This run uses the IHP SG13G2 PDK with a modified .lib file. The gates' delay, capacitance and power values were changed, so the results differ from those of the original IHP SG13G2. The other PDK files (.lef, .gds, wire RC) are unchanged.

**config.mk**
```make
export PLATFORM = ihp-sg13g2
export DESIGN_NAME = shake_ctrl
export DESIGN_NICKNAME = d
export VERILOG_FILES = /design/src/rtl/shake_ctrl.sv
export SDC_FILE = /design/constraint.sdc
export NUM_CORES = 1
export LEC_CHECK = 0
export ABC_AREA = 0
export BUFFER_PORTS_ARGS = -buffer_cell sg13g2_buf_2
export CORE_AREA = 20 20 125 128
export CTS_BUF_LIST = sg13g2_buf_16
export DETAILED_ROUTE_END_ITERATION = 10
export DIE_AREA = 0 0 145 148
export LIB_FILES = /design/modified/sg13g2_stdcell_typ_1p20V_25C.lib
export MAX_ROUTING_LAYER = Metal4
export PLACE_DENSITY = 0.81
export SLEW_MARGIN = 0
export SYNTH_ARGS = -nofsm -noshare
export SYNTH_HDL_FRONTEND = slang
export SYNTH_SLANG_ARGS = --single-unit
```
**constraint.sdc**
```tcl
create_clock -name clk -period 2.2 [get_ports clk]
set_clock_uncertainty 0.05 [all_clocks]
set_input_delay 0.22 -clock clk [delete_from_list [all_inputs] [get_ports clk]]
set_output_delay 0.22 -clock clk [all_outputs]
set_load 0.1 [all_outputs]
```
**src/rtl/shake_ctrl.sv**
```systemverilog
// shake_ctrl: job sequencer for a SHAKE128/SHAKE256 core.
//
// Takes a message as a stream of 64-bit words, drives the absorb and pad
// enables of the Keccak lane register file, launches the permutation at each
// rate-block boundary and then streams the requested number of output lanes.
// No message data passes through this block.
//
// Parameters:
//   OUT_LEN_W  width of the output-length field
//   RATE128    rate in 64-bit lanes for SHAKE128
//   RATE256    rate in 64-bit lanes for SHAKE256
//
// Ports:
//   clk, rst                 clock, synchronous active-high reset
//   abort                    (SHAKE_CTRL_ABORT_EN only) cancel the running job
//   start, mode, out_len     job launch; mode/out_len latched on start in IDLE
//   in_valid/in_ready        input word handshake
//   in_last, in_bytes        final-word marker and its valid byte count (0..8)
//   state_clr                zero all 25 lanes
//   lane_idx                 lane addressed by absorb / pad / squeeze
//   absorb_en                XOR input word into lane_idx
//   pad_head_en, pad_byte    XOR 0x1F into byte pad_byte of lane_idx
//   pad_tail_en              XOR 0x80 into byte 7 of lane_idx
//   perm_start, perm_done    permutation launch / completion pulses
//   out_valid/out_ready      squeeze handshake, data is lane lane_idx
//   busy, done               job in progress / one-cycle completion pulse
//
// Optional feature: define SHAKE_CTRL_ABORT_EN to add the abort input and the
// ABORT_WAIT state that drains an in-flight permutation before going idle.

module shake_ctrl #(
  parameter int OUT_LEN_W = 16,
  parameter int RATE128   = 21,
  parameter int RATE256   = 17
) (
  input  logic                 clk,
  input  logic                 rst,
`ifdef SHAKE_CTRL_ABORT_EN
  input  logic                 abort,
`endif
  input  logic                 start,
  input  logic                 mode,
  input  logic [OUT_LEN_W-1:0] out_len,
  input  logic                 in_valid,
  output logic                 in_ready,
  input  logic                 in_last,
  input  logic [3:0]           in_bytes,
  output logic                 state_clr,
  output logic [4:0]           lane_idx,
  output logic                 absorb_en,
  output logic                 pad_head_en,
  output logic [2:0]           pad_byte,
  output logic                 pad_tail_en,
  output logic                 perm_start,
  input  logic                 perm_done,
  output logic                 out_valid,
  input  logic                 out_ready,
  output logic                 busy,
  output logic                 done
);

`ifdef SHAKE_CTRL_ABORT_EN
  typedef enum logic [2:0] {
    ST_IDLE       = 3'd0,
    ST_ABSORB     = 3'd1,
    ST_HEAD       = 3'd2,
    ST_TAIL       = 3'd3,
    ST_PERM       = 3'd4,
    ST_SQUEEZE    = 3'd5,
    ST_DONE       = 3'd6,
    ST_ABORT_WAIT = 3'd7
  } state_t;
`else
  typedef enum logic [2:0] {
    ST_IDLE    = 3'd0,
    ST_ABSORB  = 3'd1,
    ST_HEAD    = 3'd2,
    ST_TAIL    = 3'd3,
    ST_PERM    = 3'd4,
    ST_SQUEEZE = 3'd5,
    ST_DONE    = 3'd6
  } state_t;
`endif

  state_t                 state_r, state_nx_s;
  state_t                 ret_r, ret_nx_s;        // where PERM resumes
  logic [4:0]             word_cnt_r, word_cnt_nx_s;
  logic [4:0]             sq_cnt_r, sq_cnt_nx_s;
  logic [OUT_LEN_W-1:0]   out_cnt_r, out_cnt_nx_s;
  logic                   mode_r;
  logic [OUT_LEN_W-1:0]   out_len_r;
  // High on every PERM cycle after the launch cycle, so perm_start is a
  // single pulse and a stray perm_done in the launch cycle is not taken.
  logic                   perm_issued_r;
  logic [4:0]             rate_m1_s;
  logic                   word_last_s;
  logic                   sq_last_s;
  logic                   out_last_s;

  assign rate_m1_s   = mode_r ? 5'(RATE256 - 1) : 5'(RATE128 - 1);
  assign word_last_s = (word_cnt_r == rate_m1_s);
  assign sq_last_s   = (sq_cnt_r == rate_m1_s);
  assign out_last_s  = (out_cnt_r == (out_len_r - {{(OUT_LEN_W-1){1'b0}}, 1'b1}));

  // Next-state, counter updates and output decode.
  always_comb begin
    state_nx_s    = state_r;
    ret_nx_s      = ret_r;
    word_cnt_nx_s = word_cnt_r;
    sq_cnt_nx_s   = sq_cnt_r;
    out_cnt_nx_s  = out_cnt_r;
    in_ready      = 1'b0;
    out_valid     = 1'b0;
    perm_start    = 1'b0;
    busy          = (state_r != ST_IDLE);
    done          = 1'b0;
    state_clr     = 1'b0;
    lane_idx      = 5'd0;
    absorb_en     = 1'b0;
    pad_head_en   = 1'b0;
    pad_byte      = 3'd0;
    pad_tail_en   = 1'b0;

    case (state_r)
      ST_IDLE: begin
        if (start && !rst) begin
          state_clr     = 1'b1;
          state_nx_s    = ST_ABSORB;
          word_cnt_nx_s = 5'd0;
          sq_cnt_nx_s   = 5'd0;
          out_cnt_nx_s  = {OUT_LEN_W{1'b0}};
        end else begin
          state_nx_s = ST_IDLE;
        end
      end

      ST_ABSORB: begin
        in_ready = 1'b1;
        lane_idx = word_cnt_r;
        if (in_valid) begin
          if (!in_last) begin
            absorb_en = 1'b1;
            if (word_last_s) begin
              state_nx_s    = ST_PERM;
              ret_nx_s      = ST_ABSORB;
              word_cnt_nx_s = 5'd0;
            end else begin
              word_cnt_nx_s = word_cnt_r + 5'd1;
            end
          end else if (in_bytes < 4'd8) begin
            // Short final word: head pad lands right after the data bytes.
            absorb_en   = (in_bytes != 4'd0);
            pad_head_en = 1'b1;
            pad_byte    = in_bytes[2:0];
            if (word_last_s) begin
              pad_tail_en = 1'b1;
              state_nx_s  = ST_PERM;
              ret_nx_s    = ST_SQUEEZE;
            end else begin
              state_nx_s = ST_TAIL;
            end
          end else begin
            // Full final word: head pad goes into byte 0 of the next lane,
            // which may be in the next block.
            absorb_en = 1'b1;
            if (word_last_s) begin
              state_nx_s    = ST_PERM;
              ret_nx_s      = ST_HEAD;
              word_cnt_nx_s = 5'd0;
            end else begin
              word_cnt_nx_s = word_cnt_r + 5'd1;
              state_nx_s    = ST_HEAD;
            end
          end
        end else begin
          state_nx_s = ST_ABSORB;
        end
      end

      ST_HEAD: begin
        pad_head_en = 1'b1;
        pad_byte    = 3'd0;
        lane_idx    = word_cnt_r;
        if (word_last_s) begin
          pad_tail_en = 1'b1;
          state_nx_s  = ST_PERM;
          ret_nx_s    = ST_SQUEEZE;
        end else begin
          state_nx_s = ST_TAIL;
        end
      end

      ST_TAIL: begin
        pad_tail_en = 1'b1;
        lane_idx    = rate_m1_s;
        state_nx_s  = ST_PERM;
        ret_nx_s    = ST_SQUEEZE;
      end

      ST_PERM: begin
        perm_start = !perm_issued_r;
        if (perm_issued_r && perm_done) begin
          state_nx_s = ret_r;
        end else begin
          state_nx_s = ST_PERM;
        end
      end

      ST_SQUEEZE: begin
        if (out_len_r == {OUT_LEN_W{1'b0}}) begin
          state_nx_s = ST_DONE;
        end else begin
          out_valid = 1'b1;
          lane_idx  = sq_cnt_r;
          if (out_ready) begin
            if (out_last_s) begin
              state_nx_s = ST_DONE;
            end else if (sq_last_s) begin
              state_nx_s   = ST_PERM;
              ret_nx_s     = ST_SQUEEZE;
              sq_cnt_nx_s  = 5'd0;
              out_cnt_nx_s = out_cnt_r + {{(OUT_LEN_W-1){1'b0}}, 1'b1};
            end else begin
              sq_cnt_nx_s  = sq_cnt_r + 5'd1;
              out_cnt_nx_s = out_cnt_r + {{(OUT_LEN_W-1){1'b0}}, 1'b1};
            end
          end else begin
            state_nx_s = ST_SQUEEZE;
          end
        end
      end

      ST_DONE: begin
        done       = 1'b1;
        state_nx_s = ST_IDLE;
      end

`ifdef SHAKE_CTRL_ABORT_EN
      ST_ABORT_WAIT: begin
        if (perm_done) begin
          state_nx_s = ST_IDLE;
        end else begin
          state_nx_s = ST_ABORT_WAIT;
        end
      end
`endif

      default: begin
        state_nx_s = ST_IDLE;
      end
    endcase

`ifdef SHAKE_CTRL_ABORT_EN
    // Abort wins over any handshake in the same cycle; lane writes are
    // suppressed so a cancelled job leaves no partial pad behind.
    if (abort) begin
      case (state_r)
        ST_ABSORB, ST_HEAD, ST_TAIL, ST_SQUEEZE: begin
          state_nx_s  = ST_IDLE;
          absorb_en   = 1'b0;
          pad_head_en = 1'b0;
          pad_tail_en = 1'b0;
        end
        ST_PERM: begin
          if (perm_issued_r && perm_done) begin
            state_nx_s = ST_IDLE;
          end else begin
            state_nx_s = ST_ABORT_WAIT;
          end
        end
        default: begin
          state_nx_s = state_nx_s;
        end
      endcase
    end else begin
      state_nx_s = state_nx_s;
    end
`endif
  end

  // State, counters and job parameters.
  always_ff @(posedge clk) begin
    if (rst) begin
      state_r       <= ST_IDLE;
      ret_r         <= ST_IDLE;
      word_cnt_r    <= 5'd0;
      sq_cnt_r      <= 5'd0;
      out_cnt_r     <= {OUT_LEN_W{1'b0}};
      mode_r        <= 1'b0;
      out_len_r     <= {OUT_LEN_W{1'b0}};
      perm_issued_r <= 1'b0;
    end else begin
      state_r       <= state_nx_s;
      ret_r         <= ret_nx_s;
      word_cnt_r    <= word_cnt_nx_s;
      sq_cnt_r      <= sq_cnt_nx_s;
      out_cnt_r     <= out_cnt_nx_s;
      perm_issued_r <= (state_r == ST_PERM) && (state_nx_s == ST_PERM);
      if ((state_r == ST_IDLE) && start) begin
        mode_r    <= mode;
        out_len_r <= out_len;
      end else begin
        mode_r    <= mode_r;
        out_len_r <= out_len_r;
      end
    end
  end

endmodule

```
**ihp-sg13g2_excerpts/config.mk**
```make
# Excerpt of ihp-sg13g2/config.mk
# A value set with ?= is a default, which the design's own settings replace.
export DONT_USE_CELLS += \
sg13g2_lgcp_1 \
sg13g2_sighold \
sg13g2_slgcp_1 \
sg13g2_dfrbp_2
export IO_PLACER_V ?= Metal2
export IO_PLACER_H ?= Metal3
export MIN_ROUTING_LAYER    ?= Metal2
export MAX_ROUTING_LAYER    ?= Metal5
```
**ihp-sg13g2_excerpts/tech.lef**
```lef
# Excerpt of ihp-sg13g2/lef/sg13g2_tech.lef
LAYER Metal1
  TYPE ROUTING ;
  DIRECTION HORIZONTAL ;
  PITCH 0.42 ;
  WIDTH 0.16 ;
END Metal1
LAYER Metal2
  TYPE ROUTING ;
  DIRECTION VERTICAL ;
  PITCH 0.48 ;
  WIDTH 0.20 ;
END Metal2
LAYER Metal3
  TYPE ROUTING ;
  DIRECTION HORIZONTAL ;
  PITCH 0.42 ;
  WIDTH 0.20 ;
END Metal3
LAYER Metal4
  TYPE ROUTING ;
  DIRECTION VERTICAL ;
  PITCH 0.48 ;
  WIDTH 0.20 ;
END Metal4
LAYER Metal5
  TYPE ROUTING ;
  DIRECTION HORIZONTAL ;
  PITCH 0.42 ;
  WIDTH 0.20 ;
END Metal5
# Excerpt of ihp-sg13g2/lef/sg13g2_stdcell.lef
SITE CoreSite
  CLASS CORE ;
  SIZE 0.48 BY 3.78 ;
END CoreSite
```
**ihp-sg13g2_excerpts/setRC.tcl**
```tcl
# Excerpt of ihp-sg13g2/setRC.tcl
# Resistance in kohm and capacitance in pF, per um of wire. Final timing uses extracted values instead.
set_layer_rc -layer Metal2 -resistance 2.53519E-03 -capacitance 1.69121E-04
set_layer_rc -layer Metal3 -resistance 1.54329E-03 -capacitance 1.82832E-04
set_layer_rc -layer Metal4 -resistance 6.31424E-04 -capacitance 1.66454E-04
set_layer_rc -layer Metal5 -resistance 6.84051E-04 -capacitance 8.57431E-05
set_wire_rc -signal -resistance 2.07259E-03 -capacitance 1.73072E-04
set_wire_rc -clock -resistance 2.48603E-03 -capacitance 1.44812E-04
```
**ihp-sg13g2_excerpts/modified/cells.lib**
```liberty
/* modified .lib: these are not the original PDK's values */
/* An excerpt, not the whole library; the values are the modified ones that the flow read. It holds,
   for a selection of cell families, the type with the most instances after synthesis. It also
   covers part of the worst setup path after synthesis. Some of that path's arcs have their delay
   table, with only the index points near the path's slews and loads. Of an arc's conditions, only
   those that set its delay on the path are kept. The other tables are samples, cut to their first
   index points. Everything else is left out. */
/* /design/modified/sg13g2_stdcell_typ_1p20V_25C.lib (modified) */
library (sg13g2_stdcell_typ_1p20V_25C) {
  delay_model : table_lookup;
  capacitive_load_unit (1,pf);
  leakage_power_unit : "1pW";
  time_unit : "1ns";
  voltage_unit : "1V";
  nom_voltage : 1.2;
  power_lut_template (POWER_7x7ds1) {
    variable_1 : input_transition_time;
    variable_2 : total_output_net_capacitance;
  }
  lu_table_template (TIMING_DELAY_7x7ds1) {
    variable_1 : input_net_transition;
    variable_2 : total_output_net_capacitance;
  }
  power_lut_template (passive_POWER_7x1ds1) {
    variable_1 : input_transition_time;
  }
  cell (sg13g2_a21o_1) {
    area : 12.7008;
    pin (X) {
      direction : "output";
      function : "((A1*A2)+B1)";
      timing () {
        related_pin : "A1";
        timing_sense : positive_unate;
        timing_type : combinational;
        when : "!B1";
        cell_fall (TIMING_DELAY_7x7ds1) {
          index_1 ("0.0186, 0.0966, 0.174");
          index_2 ("0.001, 0.0234, 0.039");
          values ( \
            "0.0920313, 0.15567, 0.191379", \
            "0.121914, 0.18623, 0.222115", \
            "0.142003, 0.208081, 0.244239" \
          );
        }
      }
    }
    pin (A1) {
      direction : "input";
      capacitance : 0.00279911;
    }
    pin (A2) {
      direction : "input";
      capacitance : 0.00289156;
    }
    pin (B1) {
      direction : "input";
      capacitance : 0.00271058;
    }
  }
  cell (sg13g2_a21oi_1) {
    area : 9.072;
    cell_leakage_power : 146.531;
    pin (Y) {
      direction : "output";
      function : "!((A1*A2)+B1)";
      internal_power () {
        related_pin : "B1";
        rise_power (POWER_7x7ds1) {
          index_1 ("0.0186, 0.0966, 0.174");
          index_2 ("0.001, 0.0234");
          values ( \
            "0.00284417, 0.00341164", \
            "0.00276878, 0.00309601", \
            "0.00296408, 0.00299893" \
          );
        }
      }
    }
    pin (A1) {
      direction : "input";
      capacitance : 0.00310434;
    }
    pin (A2) {
      direction : "input";
      capacitance : 0.00314097;
    }
    pin (B1) {
      direction : "input";
      capacitance : 0.00296464;
    }
  }
  cell (sg13g2_and2_1) {
    area : 9.072;
    cell_leakage_power : 133.482;
    pin (X) {
      direction : "output";
      function : "(A*B)";
      timing () {
        related_pin : "A";
        timing_sense : positive_unate;
        timing_type : combinational;
        cell_rise (TIMING_DELAY_7x7ds1) {
          index_1 ("0.0186, 0.0966, 0.174");
          index_2 ("0.001, 0.0234");
          values ( \
            "0.0444193, 0.0905049", \
            "0.0659864, 0.112724", \
            "0.0801394, 0.127431" \
          );
        }
      }
    }
    pin (A) {
      direction : "input";
      capacitance : 0.00223745;
    }
    pin (B) {
      direction : "input";
      capacitance : 0.00223179;
    }
  }
  cell (sg13g2_buf_1) {
    area : 7.2576;
    cell_leakage_power : 116.936;
    pin (X) {
      direction : "output";
      function : "A";
    }
    pin (A) {
      direction : "input";
      capacitance : 0.00239919;
    }
  }
  cell (sg13g2_buf_2) {
    area : 9.072;
    pin (X) {
      direction : "output";
      function : "A";
      timing () {
        related_pin : "A";
        timing_sense : positive_unate;
        timing_type : combinational;
        cell_rise (TIMING_DELAY_7x7ds1) {
          index_1 ("0.0186, 0.0966, 0.174");
          index_2 ("0.001, 0.0468");
          values ( \
            "0.0650392, 0.146394", \
            "0.10847, 0.191079", \
            "0.13657, 0.220898" \
          );
        }
      }
    }
    pin (A) {
      direction : "input";
      capacitance : 0.00277642;
    }
  }
  cell (sg13g2_dfrbpq_1) {
    area : 48.9888;
    cell_leakage_power : 781.089;
    pin (Q) {
      direction : "output";
      function : "IQ";
      timing () {
        related_pin : "CLK";
        timing_sense : non_unate;
        timing_type : rising_edge;
        cell_fall (TIMING_DELAY_7x7ds1) {
          index_1 ("0.0186, 0.0966");
          index_2 ("0.001, 0.0234");
          values ( \
            "0.148114, 0.200753", \
            "0.184218, 0.236979" \
          );
        }
      }
    }
    pin (CLK) {
      direction : "input";
      capacitance : 0.00290816;
      internal_power () {
        rise_power (passive_POWER_7x1ds1) {
          index_1 ("0.0186, 0.0966");
          values ( \
            "0.013919, 0.0134322" \
          );
        }
      }
    }
    pin (D) {
      direction : "input";
      capacitance : 0.0014906;
    }
    pin (RESET_B) {
      direction : "input";
      capacitance : 0.00534099;
    }
    ff (IQ,IQN) {
      clear : "RESET_B'";
      clocked_on : "CLK";
      next_state : "D";
    }
  }
  cell (sg13g2_inv_1) {
    area : 5.4432;
    cell_leakage_power : 53.5527;
    pin (Y) {
      direction : "output";
      function : "!(A)";
      timing () {
        related_pin : "A";
        timing_sense : negative_unate;
        timing_type : combinational;
        cell_fall (TIMING_DELAY_7x7ds1) {
          index_1 ("0.3294, 0.6408, 1.263, 2.5074");
          index_2 ("0.001, 0.0234");
          values ( \
            "0.0614094, 0.194726", \
            "0.0792636, 0.266968", \
            "0.102643, 0.367137", \
            "0.133039, 0.497777" \
          );
        }
      }
    }
    pin (A) {
      direction : "input";
      capacitance : 0.00240866;
    }
  }
  cell (sg13g2_mux2_1) {
    area : 18.144;
    cell_leakage_power : 364.582;
    pin (X) {
      direction : "output";
      function : "(!S*A0)+(S*A1)";
      timing () {
        related_pin : "A0";
        timing_sense : positive_unate;
        timing_type : combinational;
        cell_rise (TIMING_DELAY_7x7ds1) {
          index_1 ("0.0186, 0.0966");
          index_2 ("0.001, 0.0234, 0.039");
          values ( \
            "0.0847611, 0.160528, 0.208152", \
            "0.122863, 0.198986, 0.246714" \
          );
        }
      }
    }
    pin (A0) {
      direction : "input";
      capacitance : 0.00255811;
    }
    pin (A1) {
      direction : "input";
      capacitance : 0.00265384;
    }
    pin (S) {
      direction : "input";
      capacitance : 0.00464629;
    }
  }
  cell (sg13g2_nand2_1) {
    area : 7.2576;
    cell_leakage_power : 112.119;
    pin (Y) {
      direction : "output";
      function : "!(A*B)";
      internal_power () {
        related_pin : "B";
        rise_power (POWER_7x7ds1) {
          index_1 ("0.0186, 0.0966, 0.174");
          index_2 ("0.001, 0.0234");
          values ( \
            "0.00255114, 0.0027441", \
            "0.00235163, 0.00256606", \
            "0.00250378, 0.00248541" \
          );
        }
      }
    }
    pin (A) {
      direction : "input";
      capacitance : 0.00239532;
    }
    pin (B) {
      direction : "input";
      capacitance : 0.00247184;
    }
  }
  cell (sg13g2_nand4_1) {
    area : 10.8864;
    pin (Y) {
      direction : "output";
      function : "!(A*B*C*D)";
      timing () {
        related_pin : "D";
        timing_sense : negative_unate;
        timing_type : combinational;
        cell_fall (TIMING_DELAY_7x7ds1) {
          index_1 ("0.0186, 0.0966, 0.174");
          index_2 ("0.001, 0.0234");
          values ( \
            "0.0539216, 0.169579", \
            "0.0707161, 0.18849", \
            "0.082225, 0.203733" \
          );
        }
      }
    }
    pin (A) {
      direction : "input";
      capacitance : 0.00238295;
    }
    pin (B) {
      direction : "input";
      capacitance : 0.00249858;
    }
    pin (C) {
      direction : "input";
      capacitance : 0.00251413;
    }
    pin (D) {
      direction : "input";
      capacitance : 0.00248945;
    }
  }
  cell (sg13g2_nor2_1) {
    area : 7.2576;
    cell_leakage_power : 102.825;
    pin (Y) {
      direction : "output";
      function : "!(A+B)";
      timing () {
        related_pin : "B";
        timing_sense : negative_unate;
        timing_type : combinational;
        cell_rise (TIMING_DELAY_7x7ds1) {
          index_1 ("0.0186, 0.0966");
          index_2 ("0.0648, 0.108, 0.18");
          values ( \
            "0.304637, 0.490829, 0.800805", \
            "0.331618, 0.518123, 0.828458" \
          );
        }
      }
    }
    pin (A) {
      direction : "input";
      capacitance : 0.00328393;
    }
    pin (B) {
      direction : "input";
      capacitance : 0.00315258;
    }
  }
  cell (sg13g2_o21ai_1) {
    area : 9.072;
    cell_leakage_power : 172.23;
    pin (Y) {
      direction : "output";
      function : "!((A1+A2)*B1)";
      timing () {
        related_pin : "A1";
        timing_sense : negative_unate;
        timing_type : combinational;
        cell_rise (TIMING_DELAY_7x7ds1) {
          index_1 ("0.0186, 0.0966");
          index_2 ("0.001, 0.0234");
          values ( \
            "0.0588205, 0.196792", \
            "0.0839065, 0.225308" \
          );
        }
      }
    }
    pin (A1) {
      direction : "input";
      capacitance : 0.0030344;
    }
    pin (A2) {
      direction : "input";
      capacitance : 0.00300654;
    }
    pin (B1) {
      direction : "input";
      capacitance : 0.00288867;
    }
  }
  cell (sg13g2_or2_1) {
    area : 9.072;
    cell_leakage_power : 143.619;
    pin (X) {
      direction : "output";
      function : "(A+B)";
      timing () {
        related_pin : "A";
        timing_sense : positive_unate;
        timing_type : combinational;
        cell_rise (TIMING_DELAY_7x7ds1) {
          index_1 ("0.0186, 0.0966, 0.174");
          index_2 ("0.001, 0.0234");
          values ( \
            "0.0580577, 0.126011", \
            "0.0963363, 0.164829", \
            "0.121022, 0.19041" \
          );
        }
      }
    }
    pin (A) {
      direction : "input";
      capacitance : 0.00246875;
    }
    pin (B) {
      direction : "input";
      capacitance : 0.00229712;
    }
  }
  cell (sg13g2_tiehi) {
    area : 7.2576;
    cell_leakage_power : 58.6468;
    pin (L_HI) {
      direction : "output";
      function : "1";
    }
  }
  cell (sg13g2_xor2_1) {
    area : 14.5152;
    cell_leakage_power : 147.854;
    pin (X) {
      direction : "output";
      function : "(A^B)";
      timing () {
        related_pin : "A";
        timing_sense : non_unate;
        timing_type : combinational;
        cell_rise (TIMING_DELAY_7x7ds1) {
          index_1 ("0.0186, 0.0966");
          index_2 ("0.001, 0.0234, 0.039");
          values ( \
            "0.0687097, 0.22308, 0.328809", \
            "0.102187, 0.261807, 0.36788" \
          );
        }
      }
    }
    pin (A) {
      direction : "input";
      capacitance : 0.00666451;
    }
    pin (B) {
      direction : "input";
      capacitance : 0.00595731;
    }
  }
}
```
The following results are with the modified .lib, not the original.
* The excerpt's cells in the synthesized netlist *
cells by type
  cell type                      number  total area (µm²)
  nand2_1                        63      457.2
  dfrbpq_1                       50      2449.4
  a21oi_1                        36      326.6
  o21ai_1                        34      308.4
  and2_1                         30      272.2
  nor2_1                         27      196.0
  a21o_1                         26      330.2
  inv_1                          24      130.6
  buf_1                          22      159.7
  xor2_1                         10      145.2
  nand4_1                        7       76.2
  or2_1                          6       54.4
  mux2_1                         3       54.4
  buf_2                          3       27.2
  tiehi                          1       7.3
  types not in the excerpt (16)  122     1398.6
  all cells                      464     6393.7

* Slew, load and delay along the worst setup path after synthesis *
Ideal clock, no wire load.

launch
  path kind = register -> register
  clock arrival at the launching flip-flop = 0.0000 ns

arc by arc
  cell type  arc     edge in and out  input slew (ns)  fanout  load (pF)  cell delay (ns)
  dfrbpq_1   CLK->Q  rise->fall       0.0000           2       0.0054     0.1500
  buf_1      A->X    fall->fall       0.0262           10      0.0308     0.1483
  nor3_1     B->Y    fall->rise       0.1183           3       0.0073     0.1190
  nand2_1    B->Y    rise->fall       0.1030           1       0.0024     0.0438
  buf_1      A->X    fall->fall       0.0234           10      0.0245     0.1304
  nor2_1     B->Y    fall->rise       0.0963           4       0.1088     0.5215
  inv_1      A->Y    rise->fall       0.6697           2       0.0061     0.1241
  a221oi_1   B2->Y   fall->rise       0.1078           1       0.0028     0.1558
  buf_2      A->X    rise->rise       0.1096           3       0.0216     0.1506
  buf_8      A->X    rise->rise       0.0670           10      0.0280     0.1044
  nand4_1    D->Y    rise->fall       0.0343           1       0.0028     0.0667
  a21o_1     A1->X   fall->fall       0.0492           1       0.0015     0.1052

end of the path
  data arrival time = 1.8197 ns
  required time = 2.0358 ns
  setup slack = 0.2161 ns

The following results are with the modified .lib, not the original.
==> results.json <==
{
  "outcome": "finished, final reports clean",
  "required_ns": 2.23,
  "cts_buffer_depth": 2,
  "slew_headroom_pct": 83.2,
  "cts_buffers": 9,
  "whs_path_depth": 3,
  "endpoint_kind": "flop",
  "cp_slowest_stage_delay_ns": 0.23,
  "synth-seq-cells": 50,
  "crit_arrival_ns": 2.05,
  "grt_usage_pct": 11.7,
  "yosys.area.top_type": "dfrbpq_1",
  "layout_min_cycle_time_ns": 2.03,
  "hpwl_um": 10300,
  "setup_viol": 0,
  "num_rows": 27,
  "holdCritPathClass": "input pin to flop",
  "drcViolationCount": 0,
  "nFillCells": 545,
  "dpl_worst_slack_ns": 0.146,
  "clk_pin_slew_ns": 0.03,
  "well_tap_count": 0,
  "grt_pass1_vias": 3415,
  "maxCapViolations": 0,
  "place_congestion": 0.611,
  "drive_gt1_share_pct": 9.72,
  "cts-hold-fix-buffers": 0,
  "yosysWarnings": 1,
  "crit_type": "flop to flop",
  "placed_cells": 548,
  "fin_tns_setup_ns": 0,
  "maxSlewViolCount": 0,
  "utilization_pct": 69.9,
  "hold_viol_final": 0,
  "total_power_uw": 3000,
  "clock_sinks": 50,
  "start_kind": "flop",
  "netlist_top_cells_area": "dfrbpq_1 38%, nand2_1 7.2%, a21o_1 5.2%",
  "drt-initial-drc-count": 190,
  "yosysSeqAreaShare_pct": 38.3,
  "drt.antenna.violating_nets": 0,
  "ios": 45,
  "diodes": 0,
  "die-height_um": 148,
  "numPortBuffers": 44,
  "initial_core_util_pct": 59.9,
  "die-area_um2": 21500,
  "cts_max_level": 3,
  "synth_comb_area_leader": "simple AND/OR/NAND/NOR gates",
  "netlist_area_um2": 6390,
  "synth_cells": 464,
  "synth_area_per_cell_um2": 13.8,
  "synth.area.mux_share_pct": 0.851,
  "instances_no_fill": 566,
  "powerDensity_nw_per_um2": 402,
  "synth_compound_area_share_pct": 18.1,
  "slowest_stage": "nor4_1",
  "num_vias": 3515,
  "final_nets": 590,
  "layout_setup_ws_ns": 0.175,
  "rsz0062_at_grt": "no",
  "clk_latency_ns": 0.20,
  "grt_first_pass_wirelength_um": 21200,
  "synth_xor_area_share_pct": 4.09,
  "drv_fanout": 0,
  "grt_max_degree": 9,
  "avgViaCountPerCell": 6.21,
  "critPathMostFrequentCell": "a221oi_1",
  "synth_cell_types": 31,
  "crit_path_cell_trace": "nor4_1 > nand4_1 > and2_1 > a221oi_1 > a221oi_1 > a221oi_1 > buf_1 > buf_1 > a21o_1 > o21ai_1",
  "ir_worst_vdd_uv": 6110,
  "dr.pass1.iters": 4,
  "grt_antenna_before_repair": 0,
  "r2r_cells": 10,
  "ctsRootBufferMaster": "buf_16",
  "synth.most_common_cell": "nand2_1",
  "ys.flop_type": "dfrbpq_1",
  "wl_per_cell_um": 23.3,
  "finalCritPeriodShare_pct": 92.1,
  "synth_top_area_share_pct": 38.3,
  "path_max_fanout": 8,
  "synth_common_cells": "63 x nand2_1, 50 x dfrbpq_1, 36 x a21oi_1, 34 x o21ai_1, 30 x and2_1",
  "p_leak_uw": 0.258,
  "wirelength_um": 13200,
  "design.core.area_um2": 10700,
  "synthSimpleGateAreaFrac_pct": 31.4,
  "globalRoute.totalOverflow": 0,
  "cts_tree": "done",
  "tightest_slew_ns": 0.420,
  "timing.fmax_mhz": 494,
  "die_w_um": 145,
  "areaGrowthSynthToFinish_pct": 16.7
}
==> cell usage in the layout (no fill, tap or decap), types with 10 or more instances in the layout <==
cell / n
a21o_1: 26
a21oi_1: 36
and2_1: 30
buf_1: 26
buf_2: 44
dfrbpq_1: 50
inv_1: 30
nand2_1: 63
nand2b_1: 15
nand3_1: 15
nor2_1: 27
nor3_1: 21
nor4_1: 10
o21ai_1: 34
tiehi: 50
xor2_1: 10
==> stage by stage <==
step                      cell area, um^2  hold WS (ns)
final                                7460         0.137
after floorplan                      6750         0.218
after global routing                 7460         0.136
after global placement               6990         0.236
after CTS                            7430         0.123
after detailed placement             6990         0.234
==> cell type report <==
type,instances,area (um^2),area share [%]
Clock buffer,9,408,5.47
Clock inverter,6,32.7,0.438
Inverter,24,131,1.75
Multi-Input combinational cell,357,3490,46.8
Sequential cell,50,2450,32.8
Tie cell,50,363,4.86
Timing Repair Buffer,70,588,7.88
==> where the power goes <==
group,switching (uW),internal (uW)
clock network,286,825
logic,169,111
registers,22.8,1590
total,477,2520
==> metal layers <==
metal	part of all wire [%]	wire (um)	global-route usage, %	up-vias
Metal5	0	0	-	-
Metal4	5.5	729	0.176	0
Metal3	41	5470	12.5	155
Metal2	53	6990	22.2	1573
Metal1	-	-	-	1787
==> state kept, by name, summed over array words and instances (netlist names) <==
signal	flops
out_len_r	16
state_r	3
word_cnt_r	5
ret_r	3
sq_cnt_r	5
perm_issued_r	1
mode_r	1
out_cnt_r	16
==> final timing paths <==
check | from | to | slack, ns
max | out_len_r[4] | out_cnt_r[8] | 0.17
min | out_len[3] | out_len_r[3] | 0.14
max reg2reg | out_len_r[4] | out_cnt_r[8] | 0.17
min reg2reg | ret_r[1] | ret_r[1] | 0.24
==> logic make-up after synthesis <==
| kind of cell | after synthesis |
|---|---|
| simple gates | 225 |
| compound gates | 111 |
| buf+inv | 56 |
| flops | 50 |
| xor+xnor | 18 |
| mux | 3 |
| other cells | 1 |
==> repair_timing <==
item                       4_1_cts  5_1_grt
gates resized for setup          0        1
setup endpoints to repair        0        8
setup buffers                    0        3
==> worst max-delay path: cells and delay by family (launching register included) <==
family,cells,cell delay (ns)
simple gates,3,0.53
flops,1,0.22
compound gates,5,0.68
buf+inv,2,0.42
Power figures use the tool's default switching activity.
